[src/rtl/mult_arbiter.sv]
// Round-robin arbiter sharing one signed-by-unsigned shift-add multiplier among NREQ requesters.
// Latency: grant to resp_valid is 1 + (cycles to collect WIDTH mult_en pulses); grant is combinational in IDLE.
// Backpressure: requesters hold req_valid until req_ready; only one operation in flight, others wait in IDLE.
module mult_arbiter #(
    parameter int WIDTH = 16,
    parameter int NREQ  = 3
) (
    input  logic                  clk,
    input  logic                  rst,
    input  logic                  mult_en,
    input  logic                  sample_tick,
    input  logic [NREQ-1:0]       req_valid,
    input  logic [NREQ*WIDTH-1:0] req_a,
    input  logic [NREQ*WIDTH-1:0] req_b,
    output logic [NREQ-1:0]       req_ready,
    output logic [NREQ-1:0]       resp_valid,
    output logic [2*WIDTH-1:0]    resp_p,
    output logic                  busy,
    output logic                  overrun
);

    localparam int IW = (NREQ > 1) ? $clog2(NREQ) : 1;
    localparam int SW = $clog2(WIDTH + 1);
    localparam int PW = 2 * WIDTH;

    typedef enum logic [1:0] {IDLE, CALC, DONE} state_t;

    state_t          state, state_nxt;
    logic [IW-1:0]   rr_ptr;
    logic [IW-1:0]   owner;
    logic [IW-1:0]   gnt_idx;
    logic [IW-1:0]   cand_idx;
    logic [IW-1:0]   ptr_nxt;
    logic            gnt_found;
    int              cand;
    logic [PW-1:0]   a_sh;
    logic [WIDTH-1:0] b_sh;
    logic [PW-1:0]   acc;
    logic [PW-1:0]   acc_sum;
    logic [SW-1:0]   step;
    logic            last_step;
    logic [WIDTH-1:0] a_sel;
    logic [WIDTH-1:0] b_sel;

    // Round-robin search: first valid requester at or after rr_ptr, wrapping
    always_comb begin
        gnt_found = 1'b0;
        gnt_idx   = '0;
        cand      = 0;
        cand_idx  = '0;
        for (int k = 0; k < NREQ; k++) begin
            cand = int'(rr_ptr) + k;
            if (cand >= NREQ) cand = cand - NREQ;
            cand_idx = IW'(cand);
            if (!gnt_found && req_valid[cand_idx]) begin
                gnt_found = 1'b1;
                gnt_idx   = cand_idx;
            end
        end
    end

    // Operand mux, pointer advance and one accumulate step
    always_comb begin
        a_sel     = req_a[int'(gnt_idx)*WIDTH +: WIDTH];
        b_sel     = req_b[int'(gnt_idx)*WIDTH +: WIDTH];
        ptr_nxt   = (gnt_idx == IW'(NREQ - 1)) ? '0 : gnt_idx + 1'b1;
        acc_sum   = b_sh[0] ? acc + a_sh : acc;
        last_step = (step == SW'(WIDTH - 1));
    end

    // State register
    always_ff @(posedge clk or posedge rst) begin
        if (rst) state <= IDLE;
        else     state <= state_nxt;
    end

    // Next-state: IDLE grants, CALC runs WIDTH enabled steps, DONE lasts one cycle
    always_comb begin
        state_nxt = state;
        case (state)
            IDLE:    if (gnt_found) state_nxt = CALC;
            CALC:    if (mult_en && last_step) state_nxt = DONE;
            DONE:    state_nxt = IDLE;
            default: state_nxt = IDLE;
        endcase
    end

    // Outputs: grant is combinational in IDLE and masked during reset so it reads 0 immediately
    always_comb begin
        req_ready  = '0;
        resp_valid = '0;
        busy       = (state != IDLE);
        if (state == IDLE && gnt_found && !rst) req_ready = NREQ'(1) << gnt_idx;
        if (state == DONE) resp_valid = NREQ'(1) << owner;
    end

    // Datapath: operand latch on grant, shift-add while enabled, result and sticky overrun
    always_ff @(posedge clk or posedge rst) begin
        if (rst) begin
            rr_ptr  <= '0;
            owner   <= '0;
            a_sh    <= '0;
            b_sh    <= '0;
            acc     <= '0;
            step    <= '0;
            resp_p  <= '0;
            overrun <= 1'b0;
        end else begin
            if (state == IDLE && gnt_found) begin
                owner  <= gnt_idx;
                rr_ptr <= ptr_nxt;
                a_sh   <= {{WIDTH{a_sel[WIDTH-1]}}, a_sel};
                b_sh   <= b_sel;
                acc    <= '0;
                step   <= '0;
            end else if (state == CALC && mult_en) begin
                acc  <= acc_sum;
                a_sh <= a_sh << 1;
                b_sh <= b_sh >> 1;
                step <= step + 1'b1;
                // resp_p changes on the same edge that enters DONE
                if (last_step) resp_p <= acc_sum;
            end
            if (sample_tick && (state != IDLE || (|req_valid))) overrun <= 1'b1;
        end
    end

endmodule

[config.mk]
export PLATFORM = ihp-sg13g2
export DESIGN_NAME = mult_arbiter
export DESIGN_NICKNAME = d
export VERILOG_FILES = /design/src/rtl/mult_arbiter.sv
export SDC_FILE = /design/constraint.sdc
export NUM_CORES = 1
export LEC_CHECK = 0
export BUFFER_PORTS_ARGS = -buffer_cell sg13g2_buf_4
export CORE_MARGIN = 18
export CORE_UTILIZATION = 45
export CTS_CLUSTER_DIAMETER = 200
export CTS_CLUSTER_SIZE = 6
export DETAILED_ROUTE_END_ITERATION = 8
export GPL_ROUTABILITY_DRIVEN = 0
export PLACE_DENSITY = 0.68
export REMOVE_ABC_BUFFERS = 1
export SLEW_MARGIN = 20
export SYNTH_ARGS = -nofsm -noshare
export SYNTH_HDL_FRONTEND = slang
export SYNTH_SLANG_ARGS = --single-unit
[constraint.sdc]
create_clock -name clk -period 2.75 [get_ports clk]
set_clock_uncertainty 0.1 [all_clocks]
set_input_delay 0.1375 -clock clk [delete_from_list [all_inputs] [get_ports clk]]
set_output_delay 0.1375 -clock clk [all_outputs]
set_load 0.01 [all_outputs]
# == Word-level counts from Yosys, hierarchy flattened ==
# Index checks and enable logic that the tools add are counted.
# totals
reg_bits,124
latch_bits,0
mem_bits_rw,0
romBits,0
output_inout_bits,40
word_cells,81
mem_count,0
# op_classes
add_sub_neg,8
multipliers,0
div,0
order_cmp,6
n_eq_ne,6
shift,4
mux,30
bitwise_logic,1
n_reduce_logical,17
# ops
operator,count
2-to-1 mux 32 bit,5
variable part select 48 x 7 -> 16 bit,2
adder 32 bit,1
2-to-1 mux 16 bit,2
2-to-1 mux 2 bit,9
2-to-1 mux 5 bit,2
less-than comparator 2 x 3 -> 1 bit (second input constant),3
logical AND 1 bit,7
binary-select mux 1 bit (select 2 bit),3
>= comparator 3 x 2 -> 1 bit (second input constant),2
2-to-1 mux 1 bit,6
2-to-1 mux 3 bit,2
<< shifter 1 x 2 -> 3 bit (first input constant),2
subtractor 2 bit (second input constant),3
adder 5 x 1 -> 5 bit (second input constant),1
equality test 5 x 4 -> 1 bit (second input constant),1
equality test 2 bit (second input constant),2
inequality test 2 bit (second input constant),2
case mux 2 bit (2 select lines),1
nonzero test 2 bit,2
adder 2 x 1 -> 3 bit (second input constant),1
adder 2 x 2 -> 3 bit (second input constant),1
zero test 1 bit,3
AND reduction 3 bit,1
other kinds (8),8

# == Longest topological paths before layout ==
# Gate-level depths: netlist (run 1).
# depth
ltp_word,14
ltp_mapped,16
ltp_nobuf,12

# == Least setup slack after synthesis (run 1) ==
# No wires, ideal clock.
# synth_path
kind,register -> register
start,reg a_sh[1]
end,reg acc[13]
arrival_ps,1931
setup_slack_ps,597
stages_incl_launch_ff,14
period_less_slack_ps,2153
cell_sequence,dfrbpq_1 > or2_1 > a221oi_1 > or3_2 > nand4_1 > a21o_1 > buf_4 > o21ai_1 > a22oi_1 > o21ai_1 > a21o_1 > nand3_1 > a21o_1 > mux2_1
# synth_between
elab_chain_cells,4
# synth_lines
item,line_no,text
from (decl),36,logic [PW-1:0] a_sh;
from (signal assigned),112,"a_sh <= {{WIDTH{a_sel[WIDTH-1]}}, a_sel};"
from (signal assigned),118,a_sh <= a_sh << 1;
adder 32 bit,67,acc_sum = b_sh[0] ? acc + a_sh : acc;
2-to-1 mux 32 bit,67,
2-to-1 mux 32 bit,116,end else if (state == CALC && mult_en) begin
2-to-1 mux 32 bit,109,if (state == IDLE && gnt_found) begin
to (signal assigned),117,acc <= acc_sum;
to (decl),38,logic [PW-1:0] acc;
# No other way between the ends. The select of a mux whose other input is x is not followed.
# A chain may end at the register's enable or synchronous reset.

# == Worst setup path in the final report (run 1) ==
# layout_path
start,reg a_sh[1]
end,reg resp_p[19]
# layout_between
elab_chain_cells,2
# layout_lines
item,line_no,text
adder 32 bit,67,
2-to-1 mux 32 bit,67,
to (signal assigned),122,if (last_step) resp_p <= acc_sum;
to (decl),17,"output logic [2*WIDTH-1:0] resp_p,"
# No other way between the ends.

==> results.toml, run 1 <==
[outcome]
status = "finished with violations"
violations = "max-fanout violations"

[floorplanning]
ioPinCount = 143
core_region_area_um2 = 33270
die_w_um = 220.0
die_h_um = 220.0
die_area_um2 = 48380
tapCellCount = 0
row_count = 48
start_util = 0.4577

[finish]
antenna_cells = 0
drive_above_1_share = 0.1414
area_delta_synth_final_pct = 30.64
layout.nets = 1486
postLayoutCellArea_um2 = 19890

[grt]
use_metal3 = 0.1525
grt_antenna_before_repair = 0
grt_max_degree = 17
grt_pass1_vias = 8620
grt_pass1_wl_mm = 53.08
gr-total-overflow = 0
metal2_usage = 0.2206
grt.busiest_layer = "Metal2"
grt_usage = 0.09170
metal4_usage = 0.0007284

[setup_path]
rr_startpoint = "a_sh[1]$_DFFE_PP0P_"
crit_chain = "or2_1 -> a221oi_1 -> or3_2 -> nand4_1 -> a21o_1 -> o21ai_1 -> a22oi_1 -> o21ai_1 -> nand2_2 -> a221oi_1 -> a21o_1 -> nand4_1"
crit_required_ps = 2890
worstSetupPathType = "register to register"
cp_slowest_cell = "a221oi_1"
ff2ff_path_depth = 12
arrival_ps = 2630
critPathLaunch = "a_sh[1]$_DFFE_PP0P_"
r2r_end = "resp_p[19]$_DFFE_PP0P_"
critPathLaunchType = "register"
end_kind = "register"
worst_path_largest_cell_delay_ps = 260
crit_end = "resp_p[19]$_DFFE_PP0P_"
crit_path_max_fanout = 7
regToRegSetupSlack_ps = 260

[synthesis]
synthesis.area_um2 = 15230
synthCells = 1121
synth_top_cell_by_area = "dfrbpq_1"
yosysTopAreaCellShare = 0.3957
ys_ff_latch = 123
ys_warn_count = 1
syn_area_per_cell_um2 = 13.58
synthTopCellsByArea = "dfrbpq_1 40%, o21ai_1 11%, nand2_1 9.2%, buf_1 4.8%, nand3_1 4.0%"
synth_seq_area_share = 0.3957
ys_types = 31

[sta]
hold_viol_final = 0
fin_crit_ps = 2488
report.final.slew_viol_count = 0
fin_crit_sh = 0.9049
relSlewSlack = 0.8256
hold_ws_ps = 22.48
fmax_mhz = 401.9
drv_fanout = 1
rsz0062_at_grt = "no"
worstMarginPinSlew_ps = 437.2
setup_viol_count_final = 0

[drt]
antenna_left = 0
dr.first_iter.drc_count = 335
vias = 8287
wire_per_inst_um = 23.77
first_pass_iters = 5
drc_errors = 0
via_per_inst = 5.979
wl_mm = 32.95

[place]
portBuffers = 142
place_area_um2 = 17320
hpwl_mm = 24.94

[worst_hold_path]
min_path_cells = 5
min_path_type = "input pin to register"

[run]
timing.max_cap.violations = 0

[clock_network]
cts_tree = "built"
path_clk_slew_ps = 20
cts_sinks = 123
cts_setup_buffers = 0
numCtsBuffers = 49
insertion_delay_ps = 370
clk_path_buf_depth = 3
cts_root_buffer = "buf_8"
h-tree-depth = 5

[power_and_ir_drop]
power.leakage_nw = 986.1
ir_drop_uv = 7492
power_per_cell_area_nw_per_um2 = 442.5
critical path: cells and delay by family, from the launching register on:
family | cells | cell delay [ps]
and+or+nand+nor | 5 | 680
DFF | 1 | 210
AOI/OAI and AO/OA | 7 | 1380
layout make-up:
cell class | instances | area (um^2)
clock buffer | 49 | 1504
clock inverter | 5 | 27.22
fill | 1794 | 13370
inverter | 38 | 206.8
multi-input combinational | 856 | 8230
sequential | 123 | 6026
timing repair buffer | 315 | 3901
per-stage QoR:
stage	utilization	setup WS, ps	power (mW)	TNS [ps]	instances
2_1_floorplan	-	-419.6	5.373	-6376	1017
3_3_place_gp	0.5206	336.5	6.157	0	1268
3_5_place_dp	0.5206	256.8	6.203	0	1268
4_1_cts	0.5980	272.2	8.845	0	1386
5_1_grt	0.5980	57.17	9.307	0	1386
6_report	0.5980	261.6	8.804	0	1386
Yosys cell counts (all sizes together):
cell type,number
inv,38
xnor2,37
xor2,15
mux2,33
nand3b,10
and4,2
and3,3
or4,5
nand2,193
nor2b,11
a21o,42
or3,5
nand2b,11
nor4,3
a221oi,9
a21oi,47
nand3,67
nand4,14
and2,21
a22oi,12
nor3,33
buf,104
or2,21
nor2,76
o21ai,186
dfrbpq,123
power breakdown:
group / switching, mW / internal (mW) / total (mW)
clock: 0.688 / 1.73 / 2.42
sequential: 0.414 / 3.33 / 3.75
combinational: 1.36 / 1.28 / 2.64
total: 2.46 / 6.34 / 8.80
layout by cell type (no fill, tap or decap), types with 4 or more instances in the layout:
cell type      count
mux2_1            33
and2_1            21
or3_1              4
buf_16            16
a21o_1            42
or4_1              5
buf_4            142
nor2_1            76
dlygate4sd3_1     64
buf_1            107
or2_1             21
a221oi_1           9
nand3_1           67
o21ai_1          186
a21oi_1           47
nor3_1            32
nand2b_1          11
xnor2_1           37
a22oi_1           12
nand2_1          192
buf_8             33
xor2_1            15
inv_1             43
dfrbpq_1         123
nand3b_1          10
nor2b_1           11
nand4_1           14
repair_timing:
action | CTS | global route
hold buffers | 64 | 0
gates resized for setup | 0 | 0
hold endpoints to repair | 34 | 0
endpoints found under the setup margin | 0 | 0
registers in the layout (all words and copies together) (netlist names):
register,cells
b_sh,16
acc,32
a_sh,32
rr_ptr,1
step,5
resp_p,32
owner,2
overrun,1
state,2
how the worst min path moves through the flow:
stage	from	to	slack, ps
floorplan	sample_tick	overrun$_DFFE_PP0P_	150
global placement	resp_p[24]$_DFFE_PP0P_	resp_p[24]$_DFFE_PP0P_	170
detailed placement	resp_p[11]$_DFFE_PP0P_	resp_p[11]$_DFFE_PP0P_	180
CTS	req_a[37]	a_sh[5]$_DFFE_PP0P_	30
global route	mult_en	step[3]$_DFFE_PP0P_	40
finish	req_a[37]	a_sh[5]$_DFFE_PP0P_	20
cells by family after synthesis:
kind of cell           Yosys count  synth area share
AND/OR/NAND/NOR                475            0.2606
buffers and inverters          142           0.06386
flip-flops                     123            0.3957
multiplexers                    33           0.03932
XOR/XNOR                        52           0.04957
AO/OA/AOI/OAI                  296            0.1910
layer usage:
metal   wire length [um]  up-vias
Metal3             15130      154
Metal4               956        0
Metal2             16860     3701
Metal1                 -     4432
Metal5                 0        -
Power figures use the tool's default switching activity.
==> run 2: changes to the inputs <==
RECOVER_POWER = 25   (was unset)
==> results.toml, run 2 (same netlist as run 1, synthesis figures left out) <==
[sta]
setup_tns_ps = 0
fmax_mhz = 399.2
report.final.slew_viol_count = 0
fin_crit_ps = 2505
fin_crit_sh = 0.9109
hold_viol_final = 0
rsz0062_at_grt = "no"
worstMarginPinSlew_ps = 452.0
drv_fanout = 1
setup_viol_count_final = 0
relSlewSlack = 0.8197

[outcome]
status = "finished with violations"
violations = "max-fanout violations"

[floorplanning]
row_count = 48
core_region_area_um2 = 33270
tapCellCount = 0
die_h_um = 220.0
die_area_um2 = 48380
ioPinCount = 143
start_util = 0.4577
die_w_um = 220.0

[setup_path]
worst_path_largest_cell_delay_ps = 260
cp_slowest_cell = "a221oi_1"
crit_path_max_fanout = 7
crit_buf_inv = 0
crit_required_ps = 2890
critPathLaunchType = "register"
cp_top_family = "compound AO/OA/AOI/OAI gates"
end_kind = "register"
worstSetupPathType = "register to register"
crit_chain = "or2_1 -> a221oi_1 -> or3_2 -> nand4_1 -> a21o_1 -> o21ai_1 -> a22oi_1 -> o21ai_1 -> nand2_2 -> a221oi_1 -> a21o_1 -> nand4_1"
arrival_ps = 2640

[grt]
grt_antenna_before_repair = 0
grt_usage = 0.09170
grt_pass1_wl_mm = 53.08
grt_pass1_vias = 8620
gr-total-overflow = 0
grt_max_degree = 17

[drt]
wl_mm = 32.99
first_pass_iters = 6
wire_per_inst_um = 23.80
via_per_inst = 6.010
antenna_left = 0
route.metal3.wl_mm = 15.15
wl_metal2_mm = 16.90
drc_errors = 0
vias = 8330
dr.first_iter.drc_count = 331
dr_wl_metal4_um = 945

[power_and_ir_drop]
power_mw = 8.744
power_per_cell_area_nw_per_um2 = 441.9
ir_drop_uv = 7404
power.leakage_nw = 984.9

[place]
portBuffers = 142
hpwl_mm = 24.94
place_area_um2 = 17320

[finish]
layout.nets = 1486
final_util = 0.5947
final_common_cell = "nand2_1"
antenna_cells = 0
postLayoutCellArea_um2 = 19790
area_delta_synth_final_pct = 29.93
drive_above_1_share = 0.1176
final_cell_mix = "192 x nand2_1, 186 x o21ai_1, 123 x dfrbpq_1, 122 x buf_1, 109 x buf_4"
reg_top3 = "a_sh: 32 flops, acc: 32 flops, resp_p: 32 flops"

[clock_network]
cts_sinks = 123
cts_setup_buffers = 0
clk_path_buf_depth = 3
cts_resized = 0
numCtsBuffers = 49
insertion_delay_ps = 370
path_clk_slew_ps = 20
cts_root_buffer = "buf_8"
cts_tree = "built"
h-tree-depth = 5

[worst_hold_path]
min_path_type = "input pin to register"

[run]
timing.max_cap.violations = 0
## run 2: cell types whose count changed in the layout (fill, tap and decap cells not counted), sizes merged
cell         change
buf             -18
dlygate4sd2     +18
## run 2: what timing repair did
item | CTS | global route
hold buffers | 64 | 0
endpoints found under the setup margin | 0 | 0
hold endpoints to repair | 34 | 0
## run 2: per-layer routing
| metal | part of all wire | vias up | GRT usage |
|---|---|---|---|
| Metal4 | 0.029 | 0 | 0.0007284 |
| Metal1 | - | 4434 | - |
| Metal2 | 0.51 | 3748 | 0.2206 |
| Metal3 | 0.46 | 148 | 0.1525 |
| Metal5 | 0 | - | 0 |
## run 2: cell type report
| cell class | instances | area (um^2) |
|---|---|---|
| Multi-Input combinational cell | 856 | 8230 |
| Timing Repair Buffer | 315 | 3792 |
| Fill cell | 1806 | 13480 |
| Clock inverter | 5 | 27.22 |
| Sequential cell | 123 | 6026 |
| Clock buffer | 49 | 1504 |
| Inverter | 38 | 206.8 |
## run 2: worst register-to-register path, delay by kind of cell (launching register included)
| kind | cells | stage delay (ps) |
|---|---|---|
| AO/OA/AOI/OAI | 7 | 1390 |
| flip-flops | 1 | 210 |
| AND/OR/NAND/NOR | 5 | 690 |
## run 2: power breakdown
group          switching (mW)  internal, mW
Sequential              0.406          3.33
Clock                   0.689          1.73
Combinational            1.36          1.23
## run 2: final timing paths
kind | from | endpoint | slack (ps) | cells past startpoint
hold reg to reg | resp_p[16]$_DFFE_PP0P_ | resp_p[16]$_DFFE_PP0P_ | 170 | 2
setup / recovery | a_sh[1]$_DFFE_PP0P_ | resp_p[19]$_DFFE_PP0P_ | 240 | 12
min in group asynchronous | rst | rr_ptr[0]$_DFFE_PP0P_ | 440 | 3
setup reg to reg | a_sh[1]$_DFFE_PP0P_ | resp_p[19]$_DFFE_PP0P_ | 240 | 12
hold / removal | req_a[37] | a_sh[5]$_DFFE_PP0P_ | 20 | 5
max in group asynchronous | rst | resp_p[10]$_DFFE_PP0P_ | 1290 | 6
## run 2: through the flow
| step | cells | hold WS (ps) | setup WS [ps] |
|---|---|---|---|
| after global placement | 1268 | 174.4 | 336.5 |
| after detailed placement | 1268 | 178.9 | 256.8 |
| final | 1386 | 24.01 | 245.0 |
| after floorplan | 1017 | 146.0 | -419.6 |
| after global routing | 1386 | 35.35 | 57.17 |
| after CTS | 1386 | 25.41 | 272.2 |
==> run 3: changes to the inputs <==
CTS_BUF_LIST = sg13g2_buf_4 sg13g2_buf_8   (was unset)
==> results.toml, run 3 (same netlist as run 1, synthesis figures left out) <==
[outcome]
status = "finished with violations"
violations = "negative hold slack, max-fanout violations"

[setup_path]
regToRegSetupSlack_ps = 250
worstSetupPathType = "register to register"
crit_path_max_fanout = 7
crit_required_ps = 2820
end_kind = "register"
arrival_ps = 2570
critPathLaunchType = "register"

[finish]
reg_top3 = "a_sh: 32 flops, acc: 32 flops, resp_p: 32 flops"
final_common_cell = "nand2_1"
area_delta_synth_final_pct = 24.45
layout.nets = 1450
drive_above_1_share = 0.1444
postLayoutCellArea_um2 = 18950
final_cell_mix = "192 x nand2_1, 186 x o21ai_1, 141 x buf_4, 123 x dfrbpq_1, 108 x buf_1"
final_util = 0.5696
antenna_cells = 0

[sta]
relSlewSlack = 0.8248
drv_fanout = 1
fin_crit_sh = 0.9081
hold_ws_ps = -4.408
worstMarginPinSlew_ps = 439.3
hold_viol_final = 1
fin_crit_ps = 2497
report.final.slew_viol_count = 0
rsz0062_at_grt = "no"
setup_viol_count_final = 0
fmax_mhz = 400.5

[power_and_ir_drop]
sw_frac_of_total = 0.2909
ir_drop_uv = 6059
power.leakage_nw = 1020
seqPwrFrac = 0.460
p_switching_mw = 2.368
power_mw = 8.139
pwr-share-clk = 0.237
combinationalPowerShare = 0.303
p_int_mw = 5.770
power_per_cell_area_nw_per_um2 = 429.5

[grt]
grt_usage = 0.08991
gr-total-overflow = 0
grt_pass1_wl_mm = 51.80
grt_pass1_vias = 8468
grt_max_degree = 17
grt_antenna_before_repair = 0

[drt]
antenna_left = 0
wire_per_inst_um = 23.92
via_per_inst = 6.006
vias = 8108
drc_errors = 0
first_pass_iters = 4
dr.first_iter.drc_count = 324
wl_mm = 32.30

[clock_network]
hold_buffers = 27
cts_resized = 0
insertion_delay_ps = 300
clk_path_buf_depth = 3
h-tree-depth = 5
numCtsBuffers = 49
cts_tree = "built"
cts_sinks = 123
path_clk_slew_ps = 20
cts_root_buffer = "buf_8"
cts_setup_buffers = 0

[floorplanning]
die_w_um = 220.0
tapCellCount = 0
start_util = 0.4577
row_count = 48
die_area_um2 = 48380
ioPinCount = 143
die_h_um = 220.0
core_region_area_um2 = 33270

[place]
place_area_um2 = 17320
hpwl_mm = 24.94
portBuffers = 142

[worst_hold_path]
min_path_type = "input pin to register"

[run]
timing.max_cap.violations = 0
-- run 3: layout make-up --
| cell class | count | area [um^2] |
|---|---|---|
| clock buffer | 49 | 1156 |
| timing repair buffer | 279 | 3306 |
| fill | 1865 | 14320 |
| inverter | 38 | 206.8 |
| clock inverter | 5 | 27.22 |
| sequential | 123 | 6026 |
| multi-input combinational | 856 | 8230 |
-- run 3: final timing paths --
path                                              from                      to  cells after the start
worst max-delay path               a_sh[1]$_DFFE_PP0P_  resp_p[19]$_DFFE_PP0P_                     12
worst min-delay path                         req_a[28]    a_sh[12]$_DFFE_PP0P_                      3
worst max register to register     a_sh[1]$_DFFE_PP0P_  resp_p[19]$_DFFE_PP0P_                     12
worst min register to register  resp_p[16]$_DFFE_PP0P_  resp_p[16]$_DFFE_PP0P_                      2
max in group asynchronous                          rst  resp_p[28]$_DFFE_PP0P_                      5
min in group asynchronous                          rst   rr_ptr[0]$_DFFE_PP0P_                      2
-- run 3: critical path, cell delays in order (launching register included) --
cell and delay [ps]:
dfrbpq_1 200, or2_1 130, a221oi_1 180, or3_2 170, nand4_1 170, a21o_1 230
o21ai_1 220, a22oi_1 170, o21ai_1 200, nand2_2 120, a221oi_1 260, a21o_1 140
nand4_1 90
-- run 3: power groups by stage --
stage	clock network [mW]	logic [mW]	registers (mW)
2_1_floorplan	0	1.64	3.73
3_3_place_gp	0	2.40	3.76
3_5_place_dp	0	2.44	3.77
4_1_cts	1.95	2.48	3.75
5_1_grt	2.04	2.78	3.82
6_report	1.93	2.47	3.75
-- run 3: per-stage QoR --
stage	cells	worst slack [ps]	setup TNS (ps)
2_1_floorplan	1017	-419.6	-6376
3_3_place_gp	1268	336.5	0
3_5_place_dp	1268	256.8	0
4_1_cts	1349	254.5	0
5_1_grt	1350	55.27	0
6_report	1350	252.9	0
-- run 3: routing by layer --
| metal | part of all wire | track usage | routed length, um |
|---|---|---|---|
| Metal5 | 0.00019 | 0 | 6 |
| Metal4 | 0.026 | 0.001184 | 832 |
| Metal2 | 0.51 | 0.2142 | 16570 |
| Metal3 | 0.46 | 0.1508 | 14890 |
